## src/rtl/l1a_smp_pkg.sv

```systemverilog
// Shared widths, field positions and helpers for the ring-buffer write-side
// L1A sequencer.
package l1a_smp_pkg;

  localparam int L1ACNT_W  = 24;
  localparam int L1AMCNT_W = 12;
  localparam int OCNT_W    = 4;
  localparam int SMAX_W    = 7;

  // 38-bit sample tag: {phase, match, l1amcnt, l1acnt}
  localparam int TAG_W        = 2 + L1AMCNT_W + L1ACNT_W;
  localparam int TAG_PHASE_B  = TAG_W - 1;
  localparam int TAG_MATCH_B  = TAG_W - 2;
  localparam int TAG_MCNT_LSB = L1ACNT_W;
  localparam int TAG_CNT_LSB  = 0;

  // 6-bit overlap word: {multi_ovlp, ovrlp, ovrlap_cnt}
  localparam int OVR_W       = 2 + OCNT_W;
  localparam int OVR_MULTI_B = OVR_W - 1;
  localparam int OVR_OVRLP_B = OVR_W - 2;
  localparam int OVR_CNT_LSB = 0;

  localparam int MAX_WIN_MIN = 2;
  localparam int MAX_WIN_MAX = (1 << OCNT_W) - 1;

  typedef logic [TAG_W-1:0] l1a_tag_t;
  typedef logic [OVR_W-1:0] ovr_word_t;

  // Number of *other* windows overlapping this sample, saturated to the field.
  function automatic logic [OCNT_W-1:0] ovl_sat(input logic [OCNT_W:0] n);
    logic [OCNT_W:0] m;
    m = (n == '0) ? '0 : n - (OCNT_W+1)'(1);
    return m[OCNT_W] ? '1 : m[OCNT_W-1:0];
  endfunction

endpackage

```

## src/rtl/smp_win_table.sv

```systemverilog
// Table of open readout windows: one remaining-sample down-counter per entry,
// an entry is live while its counter is non-zero.
module smp_win_table
  import l1a_smp_pkg::*;
#(
  parameter int MAX_WIN = 8
) (
  input  logic              CLK,
  input  logic              RST_RESYNC,
  input  logic              alloc_i,
  input  logic [SMAX_W-1:0] alloc_cnt_i,
  input  logic              dec_i,
  output logic              free_o,
  output logic [OCNT_W-1:0] pop_o
);

  logic [MAX_WIN-1:0][SMAX_W-1:0] rem_q, rem_d;
  logic [MAX_WIN-1:0]             vld, sel;

  always_comb begin : p_vld
    logic [OCNT_W-1:0] acc;
    acc = '0;
    for (int i = 0; i < MAX_WIN; i++) begin
      vld[i] = |rem_q[i];
      acc    = acc + {{(OCNT_W-1){1'b0}}, vld[i]};
    end
    pop_o  = acc;
    free_o = ~&vld;
  end

  // Lowest free entry takes the allocation.
  always_comb begin : p_sel
    logic found;
    found = 1'b0;
    sel   = '0;
    for (int i = 0; i < MAX_WIN; i++) begin
      if (!vld[i] && !found) begin
        sel[i] = 1'b1;
        found  = 1'b1;
      end
    end
  end

  // A freshly loaded entry is decremented by the same advance that opened it,
  // so it stays live for exactly alloc_cnt_i advances including that one.
  always_comb begin
    rem_d = rem_q;
    for (int i = 0; i < MAX_WIN; i++) begin
      if (alloc_i && sel[i]) rem_d[i] = alloc_cnt_i;
      if (dec_i && rem_d[i] != '0) rem_d[i] = rem_d[i] - SMAX_W'(1);
    end
  end

  always_ff @(posedge CLK or posedge RST_RESYNC) begin
    if (RST_RESYNC) rem_q <= '0;
    else            rem_q <= rem_d;
  end

endmodule

```

## src/rtl/l1a_smp_ctrl.sv

```systemverilog
// Write-side sequencer for the DAQ ring buffer: turns L1A pulses into per-sample
// trigger tags, a first-word write strobe and per-sample overlap flags.
module l1a_smp_ctrl
  import l1a_smp_pkg::*;
#(
  parameter int MAX_WIN = 8
) (
  input  logic              CLK,
  input  logic              RST_RESYNC,
  input  logic              L1A,
  input  logic              L1A_MATCH,
  input  logic              SMP_PHASE,
  input  logic              SMP_ADV,
  input  logic [SMAX_W-1:0] SAMP_MAX,
  output logic [TAG_W-1:0]  L1A_SMP_DATA,
  output logic [OVR_W-1:0]  OVRLP_SMP_DATA,
  output logic              L1A_WRT_EN,
  output logic [OCNT_W-1:0] ACTIVE_WIN,
  output logic              L1A_ERR
);

  if (MAX_WIN < MAX_WIN_MIN || MAX_WIN > MAX_WIN_MAX) begin : g_bad_max_win
    $error("l1a_smp_ctrl: MAX_WIN out of range");
  end

  logic [L1ACNT_W-1:0]  cnt_q, cnt_d;
  logic [L1AMCNT_W-1:0] mcnt_q, mcnt_d;
  logic                 pend_q, pend_d;
  l1a_tag_t             ptag_q, ptag_d, tag_q, tag_d;
  ovr_word_t            ovr_q, ovr_d;
  logic                 wrt_q, wrt_d, err_q, err_d;

  logic                 free, drop, issue, alloc;
  logic [OCNT_W-1:0]    pop;
  logic [OCNT_W:0]      nwin;
  logic [SMAX_W-1:0]    load;

  assign load = (SAMP_MAX == '0) ? SMAX_W'(1) : SAMP_MAX;

  always_comb begin
    cnt_d  = cnt_q;
    mcnt_d = mcnt_q;
    pend_d = pend_q;
    ptag_d = ptag_q;
    tag_d  = tag_q;
    ovr_d  = ovr_q;

    drop  = SMP_ADV && pend_q && ptag_q[TAG_MATCH_B] && !free;
    issue = SMP_ADV && pend_q && !drop;
    alloc = issue && ptag_q[TAG_MATCH_B];
    nwin  = {1'b0, pop} + {{OCNT_W{1'b0}}, alloc};

    wrt_d = issue;
    err_d = drop;

    if (issue) tag_d = ptag_q;

    if (SMP_ADV) begin
      pend_d                                = 1'b0;
      ovr_d[OVR_MULTI_B]                    = (nwin >= (OCNT_W+1)'(3));
      ovr_d[OVR_OVRLP_B]                    = (nwin >= (OCNT_W+1)'(2));
      ovr_d[OVR_CNT_LSB +: OCNT_W]          = ovl_sat(nwin);
    end

    // Every L1A is counted; its tag survives only if the pending slot is
    // free this cycle (an advance in the same cycle empties it).
    if (L1A) begin
      cnt_d = cnt_q + L1ACNT_W'(1);
      if (L1A_MATCH) mcnt_d = mcnt_q + L1AMCNT_W'(1);
      if (pend_q && !SMP_ADV) begin
        err_d = 1'b1;
      end else begin
        pend_d                               = 1'b1;
        ptag_d[TAG_PHASE_B]                  = SMP_PHASE;
        ptag_d[TAG_MATCH_B]                  = L1A_MATCH;
        ptag_d[TAG_MCNT_LSB +: L1AMCNT_W]    = mcnt_d;
        ptag_d[TAG_CNT_LSB +: L1ACNT_W]      = cnt_d;
      end
    end
  end

  always_ff @(posedge CLK or posedge RST_RESYNC) begin
    if (RST_RESYNC) begin
      cnt_q  <= '0;
      mcnt_q <= '0;
      pend_q <= 1'b0;
      ptag_q <= '0;
      tag_q  <= '0;
      ovr_q  <= '0;
      wrt_q  <= 1'b0;
      err_q  <= 1'b0;
    end else begin
      cnt_q  <= cnt_d;
      mcnt_q <= mcnt_d;
      pend_q <= pend_d;
      ptag_q <= ptag_d;
      tag_q  <= tag_d;
      ovr_q  <= ovr_d;
      wrt_q  <= wrt_d;
      err_q  <= err_d;
    end
  end

  smp_win_table #(.MAX_WIN(MAX_WIN)) u_win_tbl (
    .CLK         (CLK),
    .RST_RESYNC  (RST_RESYNC),
    .alloc_i     (alloc),
    .alloc_cnt_i (load),
    .dec_i       (SMP_ADV),
    .free_o      (free),
    .pop_o       (pop)
  );

  assign L1A_SMP_DATA   = tag_q;
  assign OVRLP_SMP_DATA = ovr_q;
  assign L1A_WRT_EN     = wrt_q;
  assign L1A_ERR        = err_q;
  assign ACTIVE_WIN     = pop;

endmodule

```

## config.mk

```make
export PLATFORM = asap7
export DESIGN_NAME = l1a_smp_ctrl
export DESIGN_NICKNAME = d
export VERILOG_FILES = /design/src/rtl/l1a_smp_pkg.sv /design/src/rtl/smp_win_table.sv /design/src/rtl/l1a_smp_ctrl.sv
export SDC_FILE = /design/constraint.sdc
export NUM_CORES = 1
export LEC_CHECK = 0
export ABC_AREA = 1
export BUFFER_PORTS_ARGS = -buffer_cell BUFx3_ASAP7_75t_R
export CAP_MARGIN = 20
export CORE_MARGIN = 1.2
export CORE_UTILIZATION = 35
export CORNER = TC
export DETAILED_ROUTE_END_ITERATION = 10
export GPL_TIMING_DRIVEN = 0
export SLEW_MARGIN = 20
export SYNTH_ARGS = -nofsm -noshare
export SYNTH_HDL_FRONTEND = slang
export SYNTH_HIERARCHICAL = 1
export SYNTH_MINIMUM_KEEP_SIZE = 0
export SYNTH_SLANG_ARGS = --single-unit
```

## constraint.sdc

```tcl
# times in ps, capacitances in fF
create_clock -name CLK -period 690 [get_ports CLK]
set_input_delay 138 -clock CLK [delete_from_list [all_inputs] [get_ports CLK]]
set_output_delay 138 -clock CLK [all_outputs]
set_load 3 [all_outputs]
```

==> results of run 1 <==
## where the power goes
part	internal [uW]	leakage, uW	switching [uW]
sequential	449	0.0315	74.7
combinational	449	0.0961	516
clock	131	0.00764	133
total	1030	0.135	723
## critical path, delay by kind of cell, from the launching register on
family | cells | cell delay [ps]
flops | 1 | 65
xor+xnor | 3 | 101
fa+ha+maj | 3 | 120
buf+inv | 5 | 77
simple gates | 12 | 263
compound gates | 2 | 67
## how the worst max path moves through the flow
stage | cells after the start | endpoint | slack, ps | startpoint
floorplan | 28 | u_win_tbl/rem_q[23] | -64 | u_win_tbl/rem_q[5]
global placement | 26 | u_win_tbl/rem_q[39] | -128 | u_win_tbl/rem_q[5]
detailed placement | 26 | u_win_tbl/rem_q[39] | -136 | u_win_tbl/rem_q[5]
CTS | 27 | u_win_tbl/rem_q[35] | -46 | u_win_tbl/rem_q[4]
global route | 28 | u_win_tbl/rem_q[39] | -60 | u_win_tbl/rem_q[22]
finish | 25 | u_win_tbl/rem_q[9] | -29 | u_win_tbl/rem_q[22]
## logic make-up after synthesis
kind of cell,synth area share [%]
xor+xnor,6.14
buf+inv,7.44
simple gates,24.2
fa+ha+maj,0.481
flops,43.4
compound gates,18.3
other cells,0.0566
## flip-flops by register name (all words and copies together), names as in the netlist
name	flops
pend_q	1
cnt_q	24
ptag_q	38
L1A_WRT_EN	1
L1A_SMP_DATA	38
u_win_tbl/rem_q	56
OVRLP_SMP_DATA	6
mcnt_q	12
L1A_ERR	1
## stage by stage
step           setup WS, ps  std cells  hold WS (ps)  total power (uW)  area (sq um)
2_1_floorplan         -64.0       1285          55.1              1250           163
3_3_place_gp           -128       1499          57.2              1390           172
3_5_place_dp           -136       1504          57.3              1390           174
4_1_cts               -46.0       1608          41.5              1740           188
5_1_grt               -59.9       1635          37.8              1820           190
6_report              -28.5       1635          46.6              1750           190
## what timing repair did
item,in CTS,in global routing
pin swaps,70,39
setup endpoints to repair,59,56
cloned,0,0
setup buffers,72,28
hold endpoints to repair,0,0
resized for setup,17,6
## layout make-up
| type | instances | area share (%) |
|---|---|---|
| multi-input combinational | 702 | 40.5 |
| sequential | 177 | 35.3 |
| timing repair buffer | 165 | 8.49 |
| inverter | 192 | 4.56 |
| tie | 177 | 4.07 |
| tap | 154 | 2.36 |
| clock buffer | 20 | 2.08 |
| buffer | 36 | 1.54 |
| clock inverter | 12 | 1.14 |
## routing by layer
layer,track usage (%),up-vias,routed length [microns]
M1,-,3963,-
M4,1.76,56,142
M7,0,-,0
M5,1.79,0,59
M2,15.0,5743,1200
M6,0,0,0
M3,14.6,321,1610
## synthesized netlist by cell type, drive strengths merged
| library cell | count |
|---|---|
| TIEHI | 2 |
| XOR2 | 47 |
| MAJ | 1 |
| AND2 | 55 |
| AO21 | 75 |
| AND3 | 17 |
| NOR3 | 9 |
| DFFASRHQN | 177 |
| AO22 | 1 |
| NAND2 | 122 |
| FA | 3 |
| AO31 | 2 |
| AOI21 | 109 |
| INV | 192 |
| OAI21 | 57 |
| NAND3 | 18 |
| BUF | 37 |
| AND4 | 4 |
| NOR2 | 143 |
| XNOR2 | 12 |
| OA22 | 1 |
| OA21 | 15 |
| OR4 | 3 |
| OR2 | 4 |
| OR3 | 4 |
==> impl_metrics.tcl, run 1 <==
set metrics [dict create \
    outcome "finished with violations" \
    violations "setup timing" \
    layout-drive-gt1-share_pct 29.0 \
    htreeDepth 4 \
    hold_viol 0 \
    period_needed_ps 719 \
    skew_ps 8.72 \
    nets 1484 \
    power_density_mw_per_mm2 9210 \
    grt_pass1_wl_microns 4840 \
    rows 77 \
    n_antenna_cell 0 \
    cts_hold_buf 0 \
    startpoint_type "flop" \
    crit_path_max_incr_delay_ps 65 \
    die_width_microns 23.4 \
    area_growth_syn_to_layout_pct 23.1 \
    drv_cap 0 \
    gr-total-overflow 0 \
    min_path_type "primary input to async pin" \
    dp_hpwl_microns 2200 \
    setup_violations 46 \
    synth_area_sq_um 154 \
    vias 10100 \
    r2r_cells 25 \
    postRouteWirelength_microns 3010 \
    final-seq-area_sq_um 67.1 \
    ant_nets 0 \
    cts_tree "done" \
    grt_max_degree 48 \
    synth_cell_type_count 38 \
    cp.required_ps 762 \
    synth_cells 1110 \
    slew_viol_final 0 \
    r2r-start "u_win_tbl/rem_q[22]" \
    crit_slowest_cell "DFFASRHQNx1" \
    setup_slack_ps -28.5 \
    vias_per_cell 6.17 \
    clkTransAtPathRegs_ps 18 \
    reg2reg_to "u_win_tbl/rem_q[9]" \
    tns_ps -808 \
    yosysSeqAreaShare_pct 43.4 \
    leakagePower_uw 0.135 \
    gp_congestion 0.556 \
    die_y_microns 23.4 \
    synth_area_leaders "DFFASRHQNx1 43%, AOI21x1 8.2%, NOR2x1 7.6%" \
    r2r_slack_ps -29 \
    num-fill-cells 2167 \
    cts_buffers 17 \
    crit_fanout 7 \
    dr.first_iter.drc_count 164 \
    post_drt_wl_per_cell_microns 1.84 \
    start_util_pct 35.5 \
    multi_input_area_sq_um 77.0 \
    rsz0062_at_grt "yes" \
    irDropWorstVdd_mv 2.77 \
    min_period_over_period_pct 104 \
    final_common_cell "INVx1" \
    cts.path.max_buffers 2 \
    grt_pass1_vias 9686 \
    core_sq_um 436 \
    cp.arrival_ps 791 \
    port_buffers 60 \
    worstSetupEndpointType "flop" \
    clock-sinks 177 \
    syn_avg_cell_area_sq_um 0.139 \
    path_class "flop to flop" \
    slew_headroom_pct 72.2 \
    groute.usage.overall_pct 6.82 \
    final_cell_mix "179 x INVx1, 177 x DFFASRHQNx1, 177 x TIEHIx1" \
    synth_top_area_share_pct 43.4 \
    remaining_drc_errors 0 \
    dr.pass1.iters 4 \
    final_util_pct 43.7 \
    io_pins 63 \
    ys_ff_latch 177 \
    maxClockFrequency_mhz 1390 \
    yosys.area.top_type "DFFASRHQNx1" \
    yosys_warnings 33 \
    clock_latency_ps 93 \
    worstMarginPinSlew_ps 89.1 \
    root_buffer "BUFx4" \
    dieArea_sq_um 548 \
]
Power figures use the tool's default switching activity.
==> run 2: changes to the inputs <==
- PLACE_DENSITY_LB_ADDON: unset -> 0.08
==> run 2 against run 1 <==
The run still ends with setup timing unresolved. Combinational power grew 5%. Sequential power is essentially flat. First-iteration DRC count is 33% lower. Die area did not move. Wire length rose by 4.6%. Worst setup slack gained 4.4 ps. Worst hold slack better by 9.8 ps. Cell area rose by 1.1%. Fmax rose by 0.61%. Clock-buffer cell count up 5. Global-route usage increased by 0.35 points. Via count shrank 0.92%. Largest cell class unchanged.
==> impl_metrics.tcl, run 2 (synthesis gave the netlist of run 1 again) <==
set metrics [dict create \
    grt_pass1_wl_microns 4960 \
    min_from "SMP_ADV" \
    vias_per_cell 6.04 \
    ant_nets 0 \
    grt_pass1_vias 9387 \
    slew_headroom_pct 72.5 \
    violations "setup timing" \
    gp_congestion 0.535 \
    worstSetupEndpointType "flop" \
    cp.required_ps 760 \
    cts.path.max_buffers 2 \
    groute.usage.overall_pct 7.17 \
    num-fill-cells 2322 \
    largest_reg_flops 56 \
    slew_viol_final 0 \
    n_antenna_cell 0 \
    area_growth_syn_to_layout_pct 24.5 \
    crit_slowest_cell "DFFASRHQNx1" \
    r2r-start "u_win_tbl/rem_q[3]" \
    layout-drive-gt1-share_pct 30.4 \
    irDropWorstVdd_mv 2.96 \
    leakagePower_uw 0.140 \
    design_area_sq_um 192 \
    m4_length_microns 115 \
    outcome "finished with violations" \
    reg2reg_to "u_win_tbl/rem_q[26]" \
    clock_latency_ps 93 \
    postRouteWirelength_microns 3150 \
    setup_violations 40 \
    crit_path_max_incr_delay_ps 70 \
    tns_ps -590 \
    rsz0062_at_grt "yes" \
    vias 9990 \
    setup_slack_ps -24.1 \
    dr_wl_m3_microns 1670 \
    remaining_drc_errors 0 \
    cts_tree "done" \
    maxClockFrequency_mhz 1400 \
    startpoint_type "flop" \
    post_drt_wl_per_cell_microns 1.91 \
    regMostFlops "u_win_tbl/rem_q" \
    rows 77 \
    crit_fanout 7 \
    worstMarginPinSlew_ps 87.9 \
    gr-total-overflow 0 \
    r2r_slack_ps -24 \
    port_buffers 60 \
    crit_top_cell "NOR2x2" \
    power_density_mw_per_mm2 9340 \
    die_y_microns 23.4 \
    nets 1505 \
    wl_m2_microns 1300 \
    skew_ps 7.73 \
    min_path_type "primary input to flop" \
    start_util_pct 35.5 \
    dieArea_sq_um 548 \
    hold_end "OVRLP_SMP_DATA[5]" \
    r2r_cells 27 \
    final_cell_mix "177 x DFFASRHQNx1, 177 x TIEHIx1, 174 x INVx1" \
    crit_buf_inv 6 \
    holdPathStages 2 \
    htreeDepth 4 \
    clkTransAtPathRegs_ps 18 \
    io_pins 63 \
    hold_viol 0 \
    dr.pass1.iters 3 \
    place_area_sq_um 174 \
    grt_max_degree 47 \
    dp_hpwl_microns 2290 \
    cts_buffers 17 \
    dr.first_iter.drc_count 110 \
    root_buffer "BUFx4" \
    core_sq_um 436 \
    die_width_microns 23.4 \
    critPathTopFamily "simple AND/OR/NAND/NOR gates" \
    clock-sinks 177 \
    cp.arrival_ps 784 \
    period_needed_ps 714 \
    min_period_over_period_pct 103 \
    cts_hold_buf 0 \
    drv_cap 0 \
    path_class "flop to flop" \
]
-- run 2: cell types whose count changed in the layout (fill, tap and decap cells not counted), sizes merged --
cell,delta
BUF,+26
INV,-2
CKINVDC,-4
-- run 2: report_power, final --
group | switching [uW] | total (uW) | internal (uW) | leakage (uW)
Clock | 116 | 262 | 146 | 0.00767
Sequential | 74.5 | 524 | 450 | 0.0315
Combinational | 528 | 1010 | 482 | 0.101
-- run 2: how the worst max path moves through the flow --
stage	startpoint	endpoint	slack [ps]	cells after the start
2_1_floorplan	u_win_tbl/rem_q[5]	u_win_tbl/rem_q[23]	-64	28
3_3_place_gp	u_win_tbl/rem_q[3]	u_win_tbl/rem_q[39]	-131	26
3_5_place_dp	u_win_tbl/rem_q[5]	u_win_tbl/rem_q[39]	-131	27
4_1_cts	u_win_tbl/rem_q[1]	u_win_tbl/rem_q[33]	-52	28
5_1_grt	u_win_tbl/rem_q[3]	u_win_tbl/rem_q[26]	-54	27
6_report	u_win_tbl/rem_q[3]	u_win_tbl/rem_q[26]	-24	27
-- run 2: layout make-up --
type / instances / area [sq um] / area share [%]
multi-input cells: 702 / 77.5 / 40.3
clock buffers: 25 / 4.83 / 2.51
tie cells: 177 / 7.74 / 4.02
well taps: 154 / 4.49 / 2.33
clock inverters: 6 / 0.510 / 0.265
flip-flops and latches: 177 / 67.1 / 34.9
plain buffers: 36 / 2.93 / 1.52
repair buffers: 186 / 18.5 / 9.63
inverters: 192 / 8.75 / 4.55
-- run 2: metrics by stage --
step	util, %	total power (uW)	instances	hold WS, ps	setup slack [ps]
floorplan	-	1250	1285	55.1	-64.0
global placement	39.6	1390	1499	57.1	-131
detailed placement	39.9	1400	1503	57.2	-131
CTS	42.9	1750	1606	48.9	-51.7
global route	44.2	1870	1655	43.6	-53.6
finish	44.2	1800	1655	56.4	-24.1
-- run 2: what timing repair did --
action                     4_1_cts  5_1_grt
pin swaps                       63       64
setup buffers                   73       50
gates resized for setup         18       22
gates cloned                     0        0
setup endpoints to repair       59       57
-- run 2: metal layers --
layer  track usage, %  share of wire, %  up-vias
M1                  -                 -     4001
M2               15.6                41     5679
M3               15.3                53      244
M4               2.00               3.6       66
M5               1.91               2.2        0
M6                  0                 0        0
M7                  0                 0        -
==> run 3: changes to the inputs <==
- BUFFER_PORTS_ARGS: -buffer_cell BUFx3_ASAP7_75t_R -> -buffer_cell BUFx2_ASAP7_75t_R
==> run 3 against run 2 <==
The run still ends with setup timing unresolved. Worst hold slack worse by 1.2 ps. First-iteration DRC count up 40%. Fmax down 0.17%. Sequential share of layout area up 0.15 points. Final cell count down 0.12%. Critical path depth down 1. Global-route usage up 0.074 points. Via count unchanged. Worst setup slack worse by 1.3 ps. Largest cell class unchanged. Largest power group unchanged.
==> impl_metrics.tcl, run 3 (synthesis gave the netlist of run 1 again) <==
set metrics [dict create \
    outcome "finished with violations" \
    violations "setup timing" \
    nets 1502 \
    cts_buffers 17 \
    min_period_over_period_pct 104 \
    remaining_drc_errors 0 \
    num-fill-cells 2340 \
    regMostFlops "u_win_tbl/rem_q" \
    grt_pass1_vias 9397 \
    core_sq_um 436 \
    die_width_microns 23.4 \
    layout-drive-gt1-share_pct 30.5 \
    startpoint_type "flop" \
    rows 77 \
    port_buffers 60 \
    worstSetupEndpointType "flop" \
    htreeDepth 4 \
    post_drt_wl_per_cell_microns 1.93 \
    tns_ps -628 \
    die_y_microns 23.4 \
    clock-sinks 177 \
    cts.path.max_buffers 2 \
    setup_slack_ps -25.4 \
    dr.pass1.iters 4 \
    period_needed_ps 715 \
    crit_path_max_incr_delay_ps 69 \
    cp.required_ps 761 \
    clkTransAtPathRegs_ps 19 \
    groute.usage.overall_pct 7.25 \
    root_buffer "BUFx4" \
    stdcell_count 1653 \
    min_path_type "primary input to async pin" \
    crit_fanout 5 \
    dp_hpwl_microns 2310 \
    leakagePower_uw 0.138 \
    dieArea_sq_um 548 \
    rsz0062_at_grt "yes" \
    skew_ps 6.41 \
    area_growth_syn_to_layout_pct 24.0 \
    postRouteWirelength_microns 3190 \
    irDropWorstVdd_mv 2.88 \
    power_density_mw_per_mm2 9270 \
    gr-total-overflow 0 \
    slew_viol_final 0 \
    gp_congestion 0.540 \
    largest_reg_flops 56 \
    grt_pass1_wl_microns 5000 \
    start_util_pct 35.5 \
    dr.first_iter.drc_count 154 \
    worstMarginPinSlew_ps 84.3 \
    hold_viol 0 \
    drv_cap 0 \
    cts_tree "done" \
    setup_violations 43 \
    final_cell_mix "177 x DFFASRHQNx1, 177 x TIEHIx1, 174 x INVx1" \
    cp.arrival_ps 787 \
    io_pins 63 \
    clock_latency_ps 93 \
    ant_nets 0 \
    dpl.cell_count 1505 \
    maxClockFrequency_mhz 1400 \
    crit_buf_inv 7 \
    grt_max_degree 43 \
    path_class "flop to flop" \
    slew_headroom_pct 73.6 \
    vias 9990 \
    critPathTopFamily "simple AND/OR/NAND/NOR gates" \
    vias_per_cell 6.04 \
    n_antenna_cell 0 \
    crit_slowest_cell "DFFASRHQNx1" \
]
run 3: changes by cell type in the layout (fill, tap and decap cells not counted), sizes merged:
cell	before	now
INV	198	200
BUF	247	243
run 3: worst register-to-register path, stage delays in order, from the launching register on:
cell and delay [ps]:
DFFASRHQNx1 69, AND4x1 38, NAND2x1 16, FAx1 45
INVx1 18, XOR2x2 30, XOR2x2 36, FAx1 24
FAx1 54, INVx1 18, AND3x2 32, AND3x4 31
INVx4 9, NOR2x2 12, NOR2x2 15, NAND2x2 17
INVx3 12, OAI21x1 22, BUFx3 35, NOR3x2 14
BUFx6f 24, AOI21x1 19, NAND2x1 20, NOR2x2 19
BUFx3 21, NAND3x1 9, XOR2x2 36
run 3: area by class of cell:
class | instances | area [sq um] | share of cell area, %
multi-input cells | 702 | 77.5 | 40.5
flip-flops and latches | 177 | 67.1 | 35.0
repair buffers | 183 | 17.6 | 9.19
inverters | 192 | 8.76 | 4.57
tie cells | 177 | 7.74 | 4.04
clock buffers | 24 | 4.61 | 2.41
well taps | 154 | 4.49 | 2.34
plain buffers | 36 | 2.93 | 1.53
clock inverters | 8 | 0.787 | 0.411
run 3: where the power goes:
| part | switching [uW] | leakage [uW] | internal [uW] | total, uW |
|---|---|---|---|---|
| clock network | 121 | 0.00778 | 143 | 264 |
| logic | 525 | 0.0988 | 463 | 988 |
| registers | 74.8 | 0.0315 | 449 | 524 |
| total | 720 | 0.138 | 1060 | 1780 |
run 3: path summary, 6_finish.rpt:
kind,slack [ps],start,to,depth (start not counted)
setup / recovery,-25,u_win_tbl/rem_q[13],u_win_tbl/rem_q[32],26
hold / removal,55,RST_RESYNC,ptag_q[27],2
setup reg to reg,-25,u_win_tbl/rem_q[13],u_win_tbl/rem_q[32],26
hold reg to reg,57,OVRLP_SMP_DATA[3],OVRLP_SMP_DATA[3],1
max in group asynchronous,487,RST_RESYNC,OVRLP_SMP_DATA[3],5
min in group CLK,57,OVRLP_SMP_DATA[3],OVRLP_SMP_DATA[3],1
run 3: layer usage:
metal / part of all wire, % / track usage, % / routed length (microns) / up-vias
M5: 2.0 / 1.75 / 64 / 0
M7: 0 / 0 / 0 / -
M4: 4.2 / 2.27 / 134 / 58
M1: - / - / - / 3995
M3: 53 / 15.1 / 1670 / 256
M6: 0 / 0 / 0 / 0
M2: 41 / 16.1 / 1310 / 5681
run 3: what timing repair did:
action / 4_1_cts / 5_1_grt
gates resized for setup: 32 / 21
endpoints found under the setup margin: 59 / 58
pin swaps: 76 / 84
endpoints found under the hold margin: 0 / 0
hold buffers: 0 / 0
setup buffers: 78 / 42
run 3: per-stage QoR:
step / power, uW / setup WS [ps] / utilization [%] / cell area, sq um / hold slack (ps)
5_1_grt: 1860 / -52.4 / 44.0 / 192 / 44.6
3_3_place_gp: 1370 / -141 / 39.4 / 171 / 57.3
3_5_place_dp: 1380 / -139 / 39.8 / 173 / 57.8
6_report: 1780 / -25.4 / 44.0 / 192 / 55.2
2_1_floorplan: 1250 / -64.0 / - / 163 / 55.1
4_1_cts: 1740 / -51.2 / 43.0 / 187 / 48.7
